[src/rtl/booth_pkg.sv]
// booth_pkg: state encoding and default sizing shared by the Booth multiplier control slice.
package booth_pkg;

  localparam int BOOTH_N_BITS      = 16;
  localparam int BOOTH_COUNT_WIDTH = 5;

  typedef enum logic [2:0] {
    S_IDLE   = 3'd0,
    S_LOAD_M = 3'd1,
    S_LOAD_Q = 3'd2,
    S_EVAL   = 3'd3,
    S_ARITH  = 3'd4,
    S_SHIFT  = 3'd5,
    S_DONE   = 3'd6
  } state_t;

endpackage

[src/rtl/booth_ctrl_if.sv]
// booth_ctrl_if: start/done handshake, datapath status and datapath strobes of the Booth controller.
// The abort input exists only when BOOTH_CTRL_ABORT_EN is defined.
interface booth_ctrl_if;

  logic start;
  logic q0;
  logic qm1;
  logic count_zero;
`ifdef BOOTH_CTRL_ABORT_EN
  logic abort;
`endif
  logic ld_m;
  logic ld_q;
  logic clr_a;
  logic clr_qm1;
  logic count_en;
  logic ld_a;
  logic sel_sub;
  logic sft;
  logic decr;
  logic busy;
  logic done;

  // master is the controller; slave is the host plus datapath side
  modport master (
    input  start, q0, qm1, count_zero,
`ifdef BOOTH_CTRL_ABORT_EN
    input  abort,
`endif
    output ld_m, ld_q, clr_a, clr_qm1, count_en, ld_a, sel_sub, sft, decr, busy, done
  );

  modport slave (
    output start, q0, qm1, count_zero,
`ifdef BOOTH_CTRL_ABORT_EN
    output abort,
`endif
    input  ld_m, ld_q, clr_a, clr_qm1, count_en, ld_a, sel_sub, sft, decr, busy, done
  );

endinterface

[src/rtl/booth_ctrl.sv]
// booth_ctrl: Moore control FSM sequencing load, add/sub and shift steps of a radix-2 Booth multiplier.
// Define BOOTH_CTRL_ABORT_EN to add an abort input that returns any active operation to IDLE.
module booth_ctrl
  import booth_pkg::*;
#(
  parameter int N_BITS      = BOOTH_N_BITS,
  parameter int COUNT_WIDTH = BOOTH_COUNT_WIDTH
) (
  input logic          clk,
  input logic          reset_n,
  booth_ctrl_if.master bus
);

  if ((1 << COUNT_WIDTH) <= N_BITS) begin : g_bad_cfg
    $error("booth_ctrl: COUNT_WIDTH cannot hold N_BITS");
  end

  state_t state;
  state_t state_nxt;
  logic   abort_req;

`ifdef BOOTH_CTRL_ABORT_EN
  assign abort_req = bus.abort && (state != S_IDLE);
`else
  assign abort_req = 1'b0;
`endif

  always_ff @(posedge clk or negedge reset_n) begin
    if (!reset_n) state <= S_IDLE;
    else          state <= state_nxt;
  end

  always_comb begin
    state_nxt    = S_IDLE;
    bus.ld_m     = 1'b0;
    bus.ld_q     = 1'b0;
    bus.clr_a    = 1'b0;
    bus.clr_qm1  = 1'b0;
    bus.count_en = 1'b0;
    bus.ld_a     = 1'b0;
    bus.sel_sub  = 1'b0;
    bus.sft      = 1'b0;
    bus.decr     = 1'b0;
    bus.busy     = 1'b0;
    bus.done     = 1'b0;
    case (state)
      S_IDLE:   state_nxt = bus.start ? S_LOAD_M : S_IDLE;
      S_LOAD_M: begin
        bus.ld_m  = 1'b1;
        bus.busy  = 1'b1;
        state_nxt = S_LOAD_Q;
      end
      S_LOAD_Q: begin
        bus.ld_q     = 1'b1;
        bus.clr_a    = 1'b1;
        bus.clr_qm1  = 1'b1;
        bus.count_en = 1'b1;
        bus.busy     = 1'b1;
        state_nxt    = S_EVAL;
      end
      S_EVAL: begin
        bus.busy = 1'b1;
        if (bus.count_zero)         state_nxt = S_DONE;
        else if (bus.q0 ^ bus.qm1) state_nxt = S_ARITH;
        else                        state_nxt = S_SHIFT;
      end
      // Q and Q-1 are untouched between EVAL and ARITH, so the pair is still valid here
      S_ARITH: begin
        bus.ld_a    = 1'b1;
        bus.sel_sub = bus.q0 & ~bus.qm1;
        bus.busy    = 1'b1;
        state_nxt   = S_SHIFT;
      end
      S_SHIFT: begin
        bus.sft   = 1'b1;
        bus.decr  = 1'b1;
        bus.busy  = 1'b1;
        state_nxt = S_EVAL;
      end
      S_DONE: begin
        bus.done  = 1'b1;
        state_nxt = bus.start ? S_DONE : S_IDLE;
      end
      default: state_nxt = S_IDLE;
    endcase
    // An abort cancels every datapath action except clearing A and Q-1
    if (abort_req) begin
      state_nxt    = S_IDLE;
      bus.ld_m     = 1'b0;
      bus.ld_q     = 1'b0;
      bus.count_en = 1'b0;
      bus.ld_a     = 1'b0;
      bus.sel_sub  = 1'b0;
      bus.sft      = 1'b0;
      bus.decr     = 1'b0;
      bus.done     = 1'b0;
      bus.clr_a    = 1'b1;
      bus.clr_qm1  = 1'b1;
    end
  end

endmodule

[src/flat_wrapper.sv]
// flat-port wrapper written by rule: the top's interface ports become plain ports
module booth_ctrl_flat import booth_pkg::*;
#(
  parameter int N_BITS      = BOOTH_N_BITS,
  parameter int COUNT_WIDTH = BOOTH_COUNT_WIDTH
)
  (clk, reset_n, bus_start, bus_q0, bus_qm1, bus_count_zero, bus_ld_m, bus_ld_q, bus_clr_a, bus_clr_qm1, bus_count_en, bus_ld_a, bus_sel_sub, bus_sft, bus_decr, bus_busy, bus_done);
  booth_ctrl_if bus_i ();
  input logic clk;
  input logic reset_n;
  input wire logic [$bits(bus_i.start)-1:0] bus_start;
  input wire logic [$bits(bus_i.q0)-1:0] bus_q0;
  input wire logic [$bits(bus_i.qm1)-1:0] bus_qm1;
  input wire logic [$bits(bus_i.count_zero)-1:0] bus_count_zero;
  output wire logic [$bits(bus_i.ld_m)-1:0] bus_ld_m;
  output wire logic [$bits(bus_i.ld_q)-1:0] bus_ld_q;
  output wire logic [$bits(bus_i.clr_a)-1:0] bus_clr_a;
  output wire logic [$bits(bus_i.clr_qm1)-1:0] bus_clr_qm1;
  output wire logic [$bits(bus_i.count_en)-1:0] bus_count_en;
  output wire logic [$bits(bus_i.ld_a)-1:0] bus_ld_a;
  output wire logic [$bits(bus_i.sel_sub)-1:0] bus_sel_sub;
  output wire logic [$bits(bus_i.sft)-1:0] bus_sft;
  output wire logic [$bits(bus_i.decr)-1:0] bus_decr;
  output wire logic [$bits(bus_i.busy)-1:0] bus_busy;
  output wire logic [$bits(bus_i.done)-1:0] bus_done;
  assign bus_i.start = bus_start;
  assign bus_i.q0 = bus_q0;
  assign bus_i.qm1 = bus_qm1;
  assign bus_i.count_zero = bus_count_zero;
  assign bus_ld_m = bus_i.ld_m;
  assign bus_ld_q = bus_i.ld_q;
  assign bus_clr_a = bus_i.clr_a;
  assign bus_clr_qm1 = bus_i.clr_qm1;
  assign bus_count_en = bus_i.count_en;
  assign bus_ld_a = bus_i.ld_a;
  assign bus_sel_sub = bus_i.sel_sub;
  assign bus_sft = bus_i.sft;
  assign bus_decr = bus_i.decr;
  assign bus_busy = bus_i.busy;
  assign bus_done = bus_i.done;
  booth_ctrl #(.N_BITS(N_BITS), .COUNT_WIDTH(COUNT_WIDTH)) u_core (.clk(clk), .reset_n(reset_n), .bus(bus_i));
endmodule
[config.mk]
export PLATFORM = asap7
export DESIGN_NAME = booth_ctrl_flat
export DESIGN_NICKNAME = d
export VERILOG_FILES = /design/src/rtl/booth_pkg.sv /design/src/rtl/booth_ctrl_if.sv /design/src/rtl/booth_ctrl.sv /design/src/flat_wrapper.sv
export SDC_FILE = /design/constraint.sdc
export NUM_CORES = 1
export LEC_CHECK = 0
export ABC_AREA = 1
export BUFFER_PORTS_ARGS = -buffer_cell BUFx3_ASAP7_75t_R
export CAP_MARGIN = 20
export CELL_PAD_IN_SITES_DETAIL_PLACEMENT = 0
export CELL_PAD_IN_SITES_GLOBAL_PLACEMENT = 2
export CORE_MARGIN = 1.5
export CORE_UTILIZATION = 29
export CORNER = BC
export DETAILED_ROUTE_END_ITERATION = 10
export HOLD_SLACK_MARGIN = 10.0
export PLACE_DENSITY_LB_ADDON = 0.1
export RECOVER_POWER = 100
export SLEW_MARGIN = 20
export SYNTH_ARGS = -nofsm -noshare
export SYNTH_HDL_FRONTEND = slang
export SYNTH_SLANG_ARGS = --single-unit
export TNS_END_PERCENT = 1
[constraint.sdc]
# times in ps, capacitances in fF
create_clock -name clk -period 180 [get_ports clk]
set_input_delay 9 -clock clk [delete_from_list [all_inputs] [get_ports clk]]
set_output_delay 9 -clock clk [all_outputs]
set_load 10 [all_outputs]
-- After elaboration in Yosys (flattened, before gate mapping)
Cells that the tools add are included.
- bitwise operators: 3
- eq/ne operators: 6
- muxes and demuxes: 12
- reductions and logical operators: 3
- operator list (kind ; number):
    3-bit one-hot mux with 6 select lines ; 1
    3-bit == test, second input constant ; 3
    1-bit 2-to-1 mux ; 9
    3-bit by 2-bit == test with 1-bit output, second input constant ; 2
    3-bit 2-to-1 mux ; 2
    5-bit OR reduction ; 1
    3-bit by 1-bit == test with 1-bit output, second input constant ; 1
    3-bit zero test ; 1
    2-bit OR reduction ; 1
    1-bit AND ; 1
    1-bit inverter ; 1
    1-bit bitwise XOR ; 1
- output and inout bits: 11
- bits in registers: 3
- input port bits: 6
- word-level logic and storage cells: 25

-- Depth between registers and ports, before layout
Gate-level depths: netlist of run 1.
- depth after elaboration: 4
- depth in mapped cells: 5
- gate-level depth less buffers: 4

-- Least setup slack after synthesis of run 1
No wires, ideal clock.
- path kind: reg2out
- from: register u_core.state[1]
- to: output port bus_clr_qm1
- path buffers: 2
- stages on the path, launching flop included: 5
- setup slack: 21.8 ps
- data required time: 171.0 ps
- data arrival time: 149.2 ps
- path through: DFFASRHQNx1 > BUFx6f > INVx4 > AND3x1 > BUFx2
- word-level cells in the longest chain between the ends: 2
- RTL lines (element ; RTL line ; RTL):
    start, declared ; booth_ctrl.sv:18 ; state_t state;
    start signal, assigned ; booth_ctrl.sv:30 ; else state <= state_nxt;
    3-bit by 2-bit == test with 1-bit output ; n/a ;
    1-bit 2-to-1 mux ; n/a ;
    end, declared ; flat_wrapper.sv:18 ; output wire logic [$bits(bus_i.clr_qm1)-1:0] bus_clr_qm1;
Every way passes these cells.

-- Final worst setup path of run 1
- from: register u_core.state[2]
- to: output port bus_busy
- word-level cells in the longest chain between the ends: 3
- elaborated cells between the ends (all ways): 7
- those cells by class: 5 x eq/ne; 1 x mux; 1 x reduce/logical
- RTL lines (element ; RTL line ; RTL):
    3-bit by 1-bit == test with 1-bit output (tied with other cells) ; booth_ctrl.sv:46 ; case (state)
    5-bit OR reduction (no source line) (*) ; n/a ;
    1-bit 2-to-1 mux (*) ; booth_ctrl.sv:46 ;
    end, declared ; flat_wrapper.sv:24 ; output wire logic [$bits(bus_i.busy)-1:0] bus_busy;
Mark *: on every way between the ends. The rest lies on a longest branch, timed or not.

==> qor.yml, run 1 <==
dp_cells: 82
reg2reg_depth: 4
cts_made_buffers: 3
htree_levels: 1
cp-endpoint: "bus_busy"
syn_area_per_cell_um2: 0.122
synth_seq_cells: 3
ant_nets: 0
p_comb_share_pct: 79.9
die_width_um: 7.15
max_freq_ghz: 5.88
io_pins: 17
ys_types: 19
dr.pass1.iters: 2
worst_slew_pin_slew_ps: 50.8
grt_pass1_wl_um: 188
drive_gt1_share_pct: 56.7
synth_flop_cell: "DFFASRHQNx1"
initial_utilization_pct: 32.2
grt_max_degree: 9
arrival_ps: 161
internal-power_w: 0.000203
fin_setup_tns_ps: 0
synth.cell_area_um2: 5.00
routed_wirelength_um: 115
cp.required_ps: 171
finalCritPeriodShare_pct: 94.5
p_seq_share_pct: 11.6
critical_path_class: "flop to output port"
nFillCells: 105
clkSinkCount: 3
reg2reg_from: "u_core.state[2]"
grt_usage_pct: 2.99
syn_inst: 41
clock-root-buffer: "BUFx2"
status: "finished clean"
die_y_um: 7.15
clkTransAtPathRegs_ps: 7
synthTopCellsByArea: "DFFASRHQNx1 (23%), BUFx6f (8.7%), NAND2x1 (8.7%)"
slew_viol_final: 0
grt_overflow: 0
wire_per_inst_um: 1.21
synth_common_cells: "NAND2x1 (5), AND3x1 (4), BUFx2 (4), NOR2x1 (4)"
cp-end-kind: "output port"
grt_setup_unrepaired: "no"
core_um2: 15.5
top_register: "u_core.state"
p_leak_nw: 4.34
min_path_type: "input port to flop"
synth_most_common_cell: "NAND2x1"
r2r-end: "u_core.state[0]"
first_iter_violations: 6
worst_setup_path_start_kind: "flop"
io_buffers: 16
yosys_warnings: 1
power.switching_w: 0.000289
clk_latency_ps: 25
cts_resized: 0
clk_path_buf_depth: 2
via_per_inst: 4.27
synth_top_area_share_pct: 22.7
reg2reg_slack_ps: 47
ys_seq_area_share_pct: 22.7
worstSetupStartpoint: "u_core.state[2]"
yosys.area.top_type: "DFFASRHQNx1"
post_layout_nonfiller_instances: 95
largest_reg_flops: 3
top_regs: "u_core.state: 3 flops"
diodes: 0
die_area_um2: 51.2
cts_tree: "built"
grt_pass1_vias: 440
rows: 14
async_reset_ff_share_pct: 100
area_delta_synth_final_pct: 53.9
multi_input_comb_area_um2: 2.70
drc: 0
power.density_nw_per_um2: 63800
hpwl_um: 97.2
vias: 406
place_congestion: 0.487
slew_headroom_pct: 84.1
worst_clock_skew_ps: 0.785
irDropWorstVdd_mv: 10.6
clkPwrFrac_pct: 8.6
switching_share_pct: 58.7
seq_area_um2: 1.14
period_needed_ps: 170
setup_viol: 0
cap_viol_max_count: 0
hold_viol: 0
layout.nets: 74
path_max_fanout: 5
[critical path, stage by stage (launching register included)]
cell         delay (ps)
DFFASRHQNx1          59
BUFx2                29
AOI22x1              16
NAND2x1               8
BUFx3                21
[worst min path at each step]
stage,endpoint,cells past startpoint,slack [ps],from
after floorplan,u_core.state[0],0,-8,reset_n
after global placement,u_core.state[0],1,2,reset_n
after detailed placement,u_core.state[0],1,2,reset_n
after CTS,u_core.state[1],4,17,bus_start
after global routing,u_core.state[1],4,17,bus_start
final,u_core.state[0],4,16,bus_qm1
[what timing repair did]
item,in CTS,in global routing
setup buffers,0,3
endpoints found under the hold margin,6,0
setup endpoints to repair,0,1
hold buffers,6,0
[per-stage QoR]
| stage | power [W] | area, um2 | setup WS, ps | utilization (%) | hold WS [ps] |
|---|---|---|---|---|---|
| after floorplan | 0.000390 | 5.09 | 21.8 | - | -7.90 |
| after global placement | 0.000433 | 6.75 | 29.2 | 43.5 | 1.95 |
| after detailed placement | 0.000436 | 6.75 | 28.3 | 43.5 | 2.02 |
| after CTS | 0.000481 | 7.48 | 0.410 | 48.2 | 16.7 |
| after global routing | 0.000506 | 7.70 | 4.97 | 49.6 | 17.0 |
| final | 0.000491 | 7.70 | 9.96 | 49.6 | 16.4 |
[layer usage]
metal / up-vias / wire length [um] / track usage, %
M1: 171 / - / -
M2: 205 / 42 / 5.10
M3: 23 / 50 / 5.76
M4: 7 / 12 / 1.40
M5: 0 / 9 / 2.52
M6: 0 / 0 / 0
M7: - / 0 / 0
[area by class of cell]
class	count	share of cell area (%)
Tie cell	3	1.70
Sequential cell	3	14.8
Clock buffer	4	3.79
Tap cell	28	10.6
Multi-Input combinational cell	24	35.0
Timing Repair Buffer	27	29.0
Inverter	6	5.11
[cells in the final DEF (no fill, tap or decap), drive strengths merged]
cell       count
AND2           1
BUF           31
AOI21          2
XNOR2          1
NAND2          5
NAND3          2
OAI21          1
TIEHI          3
NOR2           4
INV            6
DFFASRHQN      3
AOI22          1
AND3           6
OR3            1
[cell families (layout without fill, tap and decap cells)]
kind of cell | Yosys count | in the layout | share of synthesized area (%)
DFF | 3 | 3 | 22.7
and+or+nand+nor | 19 | 19 | 40.8
xor gates and xnor gates | 1 | 1 | 3.21
other | 1 | 3 | 0.875
AOI/OAI and AO/OA | 4 | 4 | 9.91
buffers and inverters | 13 | 37 | 22.4
[power by group through the flow]
stage	Combinational [W]	Sequential (W)	Clock [W]
floorplan	0.000339	0.0000504	0
global placement	0.000351	0.0000819	0
detailed placement	0.000353	0.0000824	0
CTS	0.000357	0.0000822	0.0000422
global route	0.000405	0.0000576	0.0000442
finish	0.000393	0.0000568	0.0000420
No activity file was read; power rests on OpenSTA's default activity.
==> run 2: changes to the inputs <==
- REMOVE_ABC_BUFFERS: default -> 1
==> run 2 against run 1 <==
Net effect:
- global-route usage is 0.23 points lower
- final area stayed put
- clock-buffer cell count stayed put
- largest cell class unchanged
- largest power group unchanged
==> qor.yml, run 2 (synthesized netlist as in run 1, its figures left out) <==
clock-root-buffer: "BUFx2"
nFillCells: 100  # -4.8%
setup_viol: 0  # unchanged
first_iter_violations: 10  # +4
grt_setup_unrepaired: "no"
via_per_inst: 4.21  # -1.5%
max_freq_ghz: 5.95  # +1.2%
layout.nets: 74  # unchanged
final_cell_mix: "BUFx2 (21), BUFx3 (8), NAND2x1 (5), AND3x1 (4), NOR2x1 (4)"
arrival_ps: 159  # -2 ps
wire_per_inst_um: 1.09  # -9.6%
clkTransAtPathRegs_ps: 7  # about the same
die_area_um2: 51.2  # unchanged
grt_overflow: 0  # unchanged
worst_slew_pin_slew_ps: 49.4  # -1.34 ps
switching_share_pct: 58.5  # -0.17 points
cp-end-kind: "output port"
worst_setup_path_start_kind: "flop"
place_ws_ps: 24.4  # -3.87 ps
finalCritPeriodShare_pct: 93.3  # -1.2 points
critical_path_class: "flop to output port"
final_common_cell: "BUFx2"
drive_gt1_share_pct: 56.7  # unchanged
clkSinkCount: 3  # unchanged
internal-power_w: 0.000203  # about the same
irDropWorstVdd_mv: 16.7  # +57%
grt_usage_pct: 2.76  # -0.23 points
top_register: "u_core.state"
core_um2: 15.5  # unchanged
clk_latency_ps: 25  # about the same
largest_reg_flops: 3  # unchanged
cts_tree: "built"
htree_levels: 1  # unchanged
cap_viol_max_count: 0  # unchanged
hold_viol: 0  # unchanged
place_congestion: 0.502  # +3.1%
die_y_um: 7.15  # unchanged
grt_max_degree: 9  # unchanged
min_path_type: "input port to flop"
cp.required_ps: 171  # about the same
postLayoutCellArea_um2: 7.70  # unchanged
status: "finished clean"
reg2reg_slack_ps: 49  # +2 ps
initial_utilization_pct: 32.2  # unchanged
grt_pass1_wl_um: 171  # -9.0%
vias: 400  # -1.5%
area_delta_synth_final_pct: 53.9  # unchanged
grt_pass1_vias: 433  # -1.6%
power.density_nw_per_um2: 63600  # -0.45%
period_needed_ps: 168  # -2.09 ps
cts_made_buffers: 3  # unchanged
top_regs: "u_core.state: 3 flops"
clkPwrFrac_pct: 8.6  # about the same
rows: 14  # unchanged
p_comb_share_pct: 79.6  # -0.3 points
place_area_um2: 6.66  # -1.3%
die_width_um: 7.15  # unchanged
postLayoutSetupSlackWorst_ps: 12.1  # +2.09 ps
slew_viol_final: 0  # unchanged
p_seq_share_pct: 11.8  # +0.2 points
ant_nets: 0  # unchanged
slew_headroom_pct: 84.6  # +0.42 points
clk_path_buf_depth: 2  # unchanged
dr.pass1.iters: 2  # unchanged
fin_setup_tns_ps: 0  # unchanged
worst_clock_skew_ps: 0.755  # -0.0301 ps
io_pins: 17  # unchanged
diodes: 0  # unchanged
path_max_fanout: 5  # unchanged
drc: 0  # unchanged
power.switching_w: 0.000286  # -0.74%
hpwl_um: 87.9  # -9.6%
routed_wirelength_um: 104  # -9.6%
p_leak_nw: 4.34  # unchanged
io_buffers: 16  # unchanged
## run 2: cell counts in the layout (fill, tap and decap cells not counted)
Identical to the previous run, type by type.
## run 2: power by group through the flow
| stage | clock network [W] | registers [W] | logic [W] |
|---|---|---|---|
| 3_5_place_dp | 0 | 0.0000840 | 0.000343 |
| 4_1_cts | 0.0000423 | 0.0000709 | 0.000377 |
| 3_3_place_gp | 0 | 0.0000837 | 0.000342 |
| 2_1_floorplan | 0 | 0.0000844 | 0.000243 |
| 6_report | 0.0000420 | 0.0000579 | 0.000389 |
| 5_1_grt | 0.0000445 | 0.0000587 | 0.000401 |
## run 2: what timing repair did
action                                  CTS  global route
endpoints found under the setup margin    1             1
hold buffers                              6             0
cloned                                    0             0
setup buffers                             2             2
hold endpoints to repair                  6             0
gates resized for setup                   0             0
## run 2: layout make-up
class                      instances  area [um2]  area share, %
multi-input combinational         24        2.70           35.0
tie                                3       0.131           1.70
clock buffer                       4       0.292           3.79
tap                               28       0.816           10.6
inverter                           6       0.394           5.11
timing repair buffer              27        2.23           29.0
sequential                         3        1.14           14.8
## run 2: path summary, 6_finish.rpt
path | from | end | cells past startpoint
worst min register to register | u_core.state[1] | u_core.state[0] | 4
worst min-delay path | bus_qm1 | u_core.state[0] | 4
max in group asynchronous | reset_n | u_core.state[1] | 5
min in group asynchronous | reset_n | u_core.state[2] | 5
worst max-delay path | u_core.state[2] | bus_busy | 4
worst max register to register | u_core.state[2] | u_core.state[0] | 4
## run 2: metrics by stage
step | instances | power (W) | hold slack [ps] | util (%)
final | 95 | 0.000489 | 15.4 | 49.6
after floorplan | 36 | 0.000328 | -7.90 | -
after CTS | 93 | 0.000490 | 15.5 | 49.2
after global routing | 95 | 0.000504 | 15.2 | 49.6
after detailed placement | 81 | 0.000427 | 2.00 | 43.0
after global placement | 81 | 0.000425 | 1.87 | 43.0
## run 2: worst max-delay path, stage by stage (launching register included)
cell and delay, ps:
DFFASRHQNx1 59, BUFx2 28, AOI22x1 16, NAND2x1 8
BUFx3 21
## run 2: layer usage
layer | wire, um | GRT usage [%] | part of all wire [%]
M4 | 12 | 2.06 | 12
M6 | 0 | 0 | 0
M5 | 6 | 1.85 | 5.8
M3 | 49 | 5.57 | 47
M7 | 0 | 0 | 0
M2 | 36 | 4.18 | 35
==> run 3: changes to the inputs <==
- CORE_MARGIN: 1.5 -> 1.2
==> run 3 against run 2 <==
Net effect:
- sequential cell count is the same
- highest routed layer unchanged
- critical endpoint is now bus_sel_sub
- worst hold slack improved by 0.74 ps
- critical path depth rose by 1
- sequential power down 11%
- first-iteration DRC count is 80% lower
- largest cell class unchanged
- clock power down 1%
- final area increased by 0.95%
- clock-buffer cell count stayed put
==> qor.yml, run 3 (synthesized netlist as in run 1, its figures left out) <==
nFillCells: 91  # -9.0%
htree_levels: 1  # unchanged
core_um2: 15.5  # unchanged
clkTransAtPathRegs_ps: 7  # about the same
die_width_um: 6.55  # -8.4%
initial_utilization_pct: 32.2  # unchanged
ant_nets: 0  # unchanged
clk_latency_ps: 25  # about the same
hold_viol: 0  # unchanged
power.density_nw_per_um2: 63200  # -0.51%
slowest_delay_ps: 38  # -21 ps
cap_viol_max_count: 0  # unchanged
layout.nets: 75  # +1.4%
cts_tree: "built"
final_cell_mix: "BUFx2 (22), BUFx3 (8), NAND2x1 (5), AND3x1 (4), NOR2x1 (4)"
period_needed_ps: 169  # +1.52 ps
io_pins: 17  # unchanged
final_common_cell: "BUFx2"
finish.utilization_pct: 50.1  # +0.47 points
crit_family: "buffers and inverters"
drc: 0  # unchanged
clock-root-buffer: "BUFx2"
path_cells: "BUFx2, INVx5, AND3x4, AND3x4, BUFx2"
wire_per_inst_um: 0.979  # -11%
irDropWorstVdd_mv: 14.4  # -14%
grt_overflow: 0  # unchanged
slew_viol_final: 0  # unchanged
slew_headroom_pct: 89.1  # +4.5 points
hpwl_um: 77.2  # -12%
postLayoutSetupSlackWorst_ps: 10.5  # -1.52 ps
place_ws_ps: 24.7  # +0.285 ps
via_per_inst: 4.05  # -3.8%
largest_reg_flops: 3  # unchanged
grt_pass1_vias: 425  # -1.8%
grt_setup_unrepaired: "no"
fin_total_pwr_w: 0.000491  # +0.43%
worst_slew_pin_slew_ps: 34.9  # -14.5 ps
grt_usage_pct: 2.97  # +0.20 points
die_y_um: 6.55  # -8.4%
worst_clock_skew_ps: 0.836  # +0.0814 ps
top_register: "u_core.state"
arrival_ps: 160  # +2 ps
worst_setup_path_start_kind: "flop"
setup_viol: 0  # unchanged
cp.required_ps: 171  # about the same
routed_wirelength_um: 94  # -9.6%
area_delta_synth_final_pct: 55.4
max_freq_ghz: 5.90  # -0.90%
finalCritPeriodShare_pct: 94.2  # +0.85 points
rows: 14  # unchanged
path_max_fanout: 5  # unchanged
status: "finished clean"
seq_area_um2: 1.14  # unchanged
io_buffers: 16  # unchanged
crit_slowest_cell: "DFFASRHQNx1"
clkSinkCount: 3  # unchanged
cp-end-kind: "output port"
place_congestion: 0.455  # -9.2%
drive_gt1_share_pct: 57.4  # +0.64 points
min_path_type: "input port to flop"
multi_input_comb_area_um2: 2.70  # unchanged
dr.pass1.iters: 2  # unchanged
top_regs: "u_core.state: 3 flops"
critical_path_class: "flop to output port"
vias: 389  # -2.8%
p_leak_nw: 4.43  # +1.9%
clk_path_buf_depth: 2  # unchanged
worst-path-buf-inv: 3  # +1
cts_made_buffers: 3  # unchanged
fin_setup_tns_ps: 0  # unchanged
diodes: 0  # unchanged
first_iter_violations: 2  # -8
grt_pass1_wl_um: 162  # -5.3%
grt_max_degree: 9  # unchanged
die_area_um2: 42.9  # -16%
-- run 3: cell types whose count changed in the layout (fill, tap and decap cells not counted), sizes merged --
cell,previous run,this run
BUF,31,32
-- run 3: layout make-up --
class | instances | area share (%)
clock buffer | 4 | 3.75
inverter | 6 | 5.07
multi-input combinational | 24 | 34.7
sequential | 3 | 14.6
tap | 28 | 10.5
tie | 3 | 1.69
timing repair buffer | 28 | 29.6
-- run 3: repair_timing --
item | 4_1_cts | 5_1_grt
gates resized for setup | 0 | 0
setup buffers | 5 | 1
hold endpoints to repair | 6 | 0
hold buffers | 6 | 0
pin swaps | 0 | 0
endpoints found under the setup margin | 2 | 1
-- run 3: path summary, 6_finish.rpt --
kind                            startpoint         endpoint  slack [ps]  cells after the start
max                        u_core.state[2]      bus_sel_sub          11                      5
min                                bus_qm1  u_core.state[0]          16                      4
max reg2reg                u_core.state[0]  u_core.state[1]          54                      5
min reg2reg                u_core.state[0]  u_core.state[0]          63                      3
max in group asynchronous          reset_n  u_core.state[2]         145                      5
min in group asynchronous          reset_n  u_core.state[1]          23                      5
-- run 3: report_power, final --
part           internal [W]  switching [W]  total (W)  leakage, nW
registers         0.0000440     0.00000760  0.0000516        0.347
clock network     0.0000289      0.0000125  0.0000415        0.174
logic              0.000132       0.000266   0.000398         3.91
-- run 3: worst min-delay path: cells and delay by family --
family,cells,cell delay (ps)
buf+inv,1,10
xor+xnor,1,17
simple gates,1,8
compound gates,1,7
-- run 3: metrics by stage --
| step | hold WS, ps | area [um2] | std cells |
|---|---|---|---|
| finish | 16.1 | 7.77 | 96 |
| global route | 16.7 | 7.77 | 96 |
| CTS | 16.3 | 7.86 | 95 |
| detailed placement | 1.95 | 6.58 | 80 |
| global placement | 1.86 | 6.58 | 80 |
| floorplan | -7.90 | 4.36 | 36 |
-- run 3: metal layers --
layer	part of all wire (%)	vias up	wire length [um]	track usage [%]
M1	-	173	-	-
M7	0	-	0	0
M3	50	17	47	6.26
M2	38	194	36	5.45
M5	2.1	0	2	1.42
M4	8.5	5	8	1.29
M6	0	0	0	0
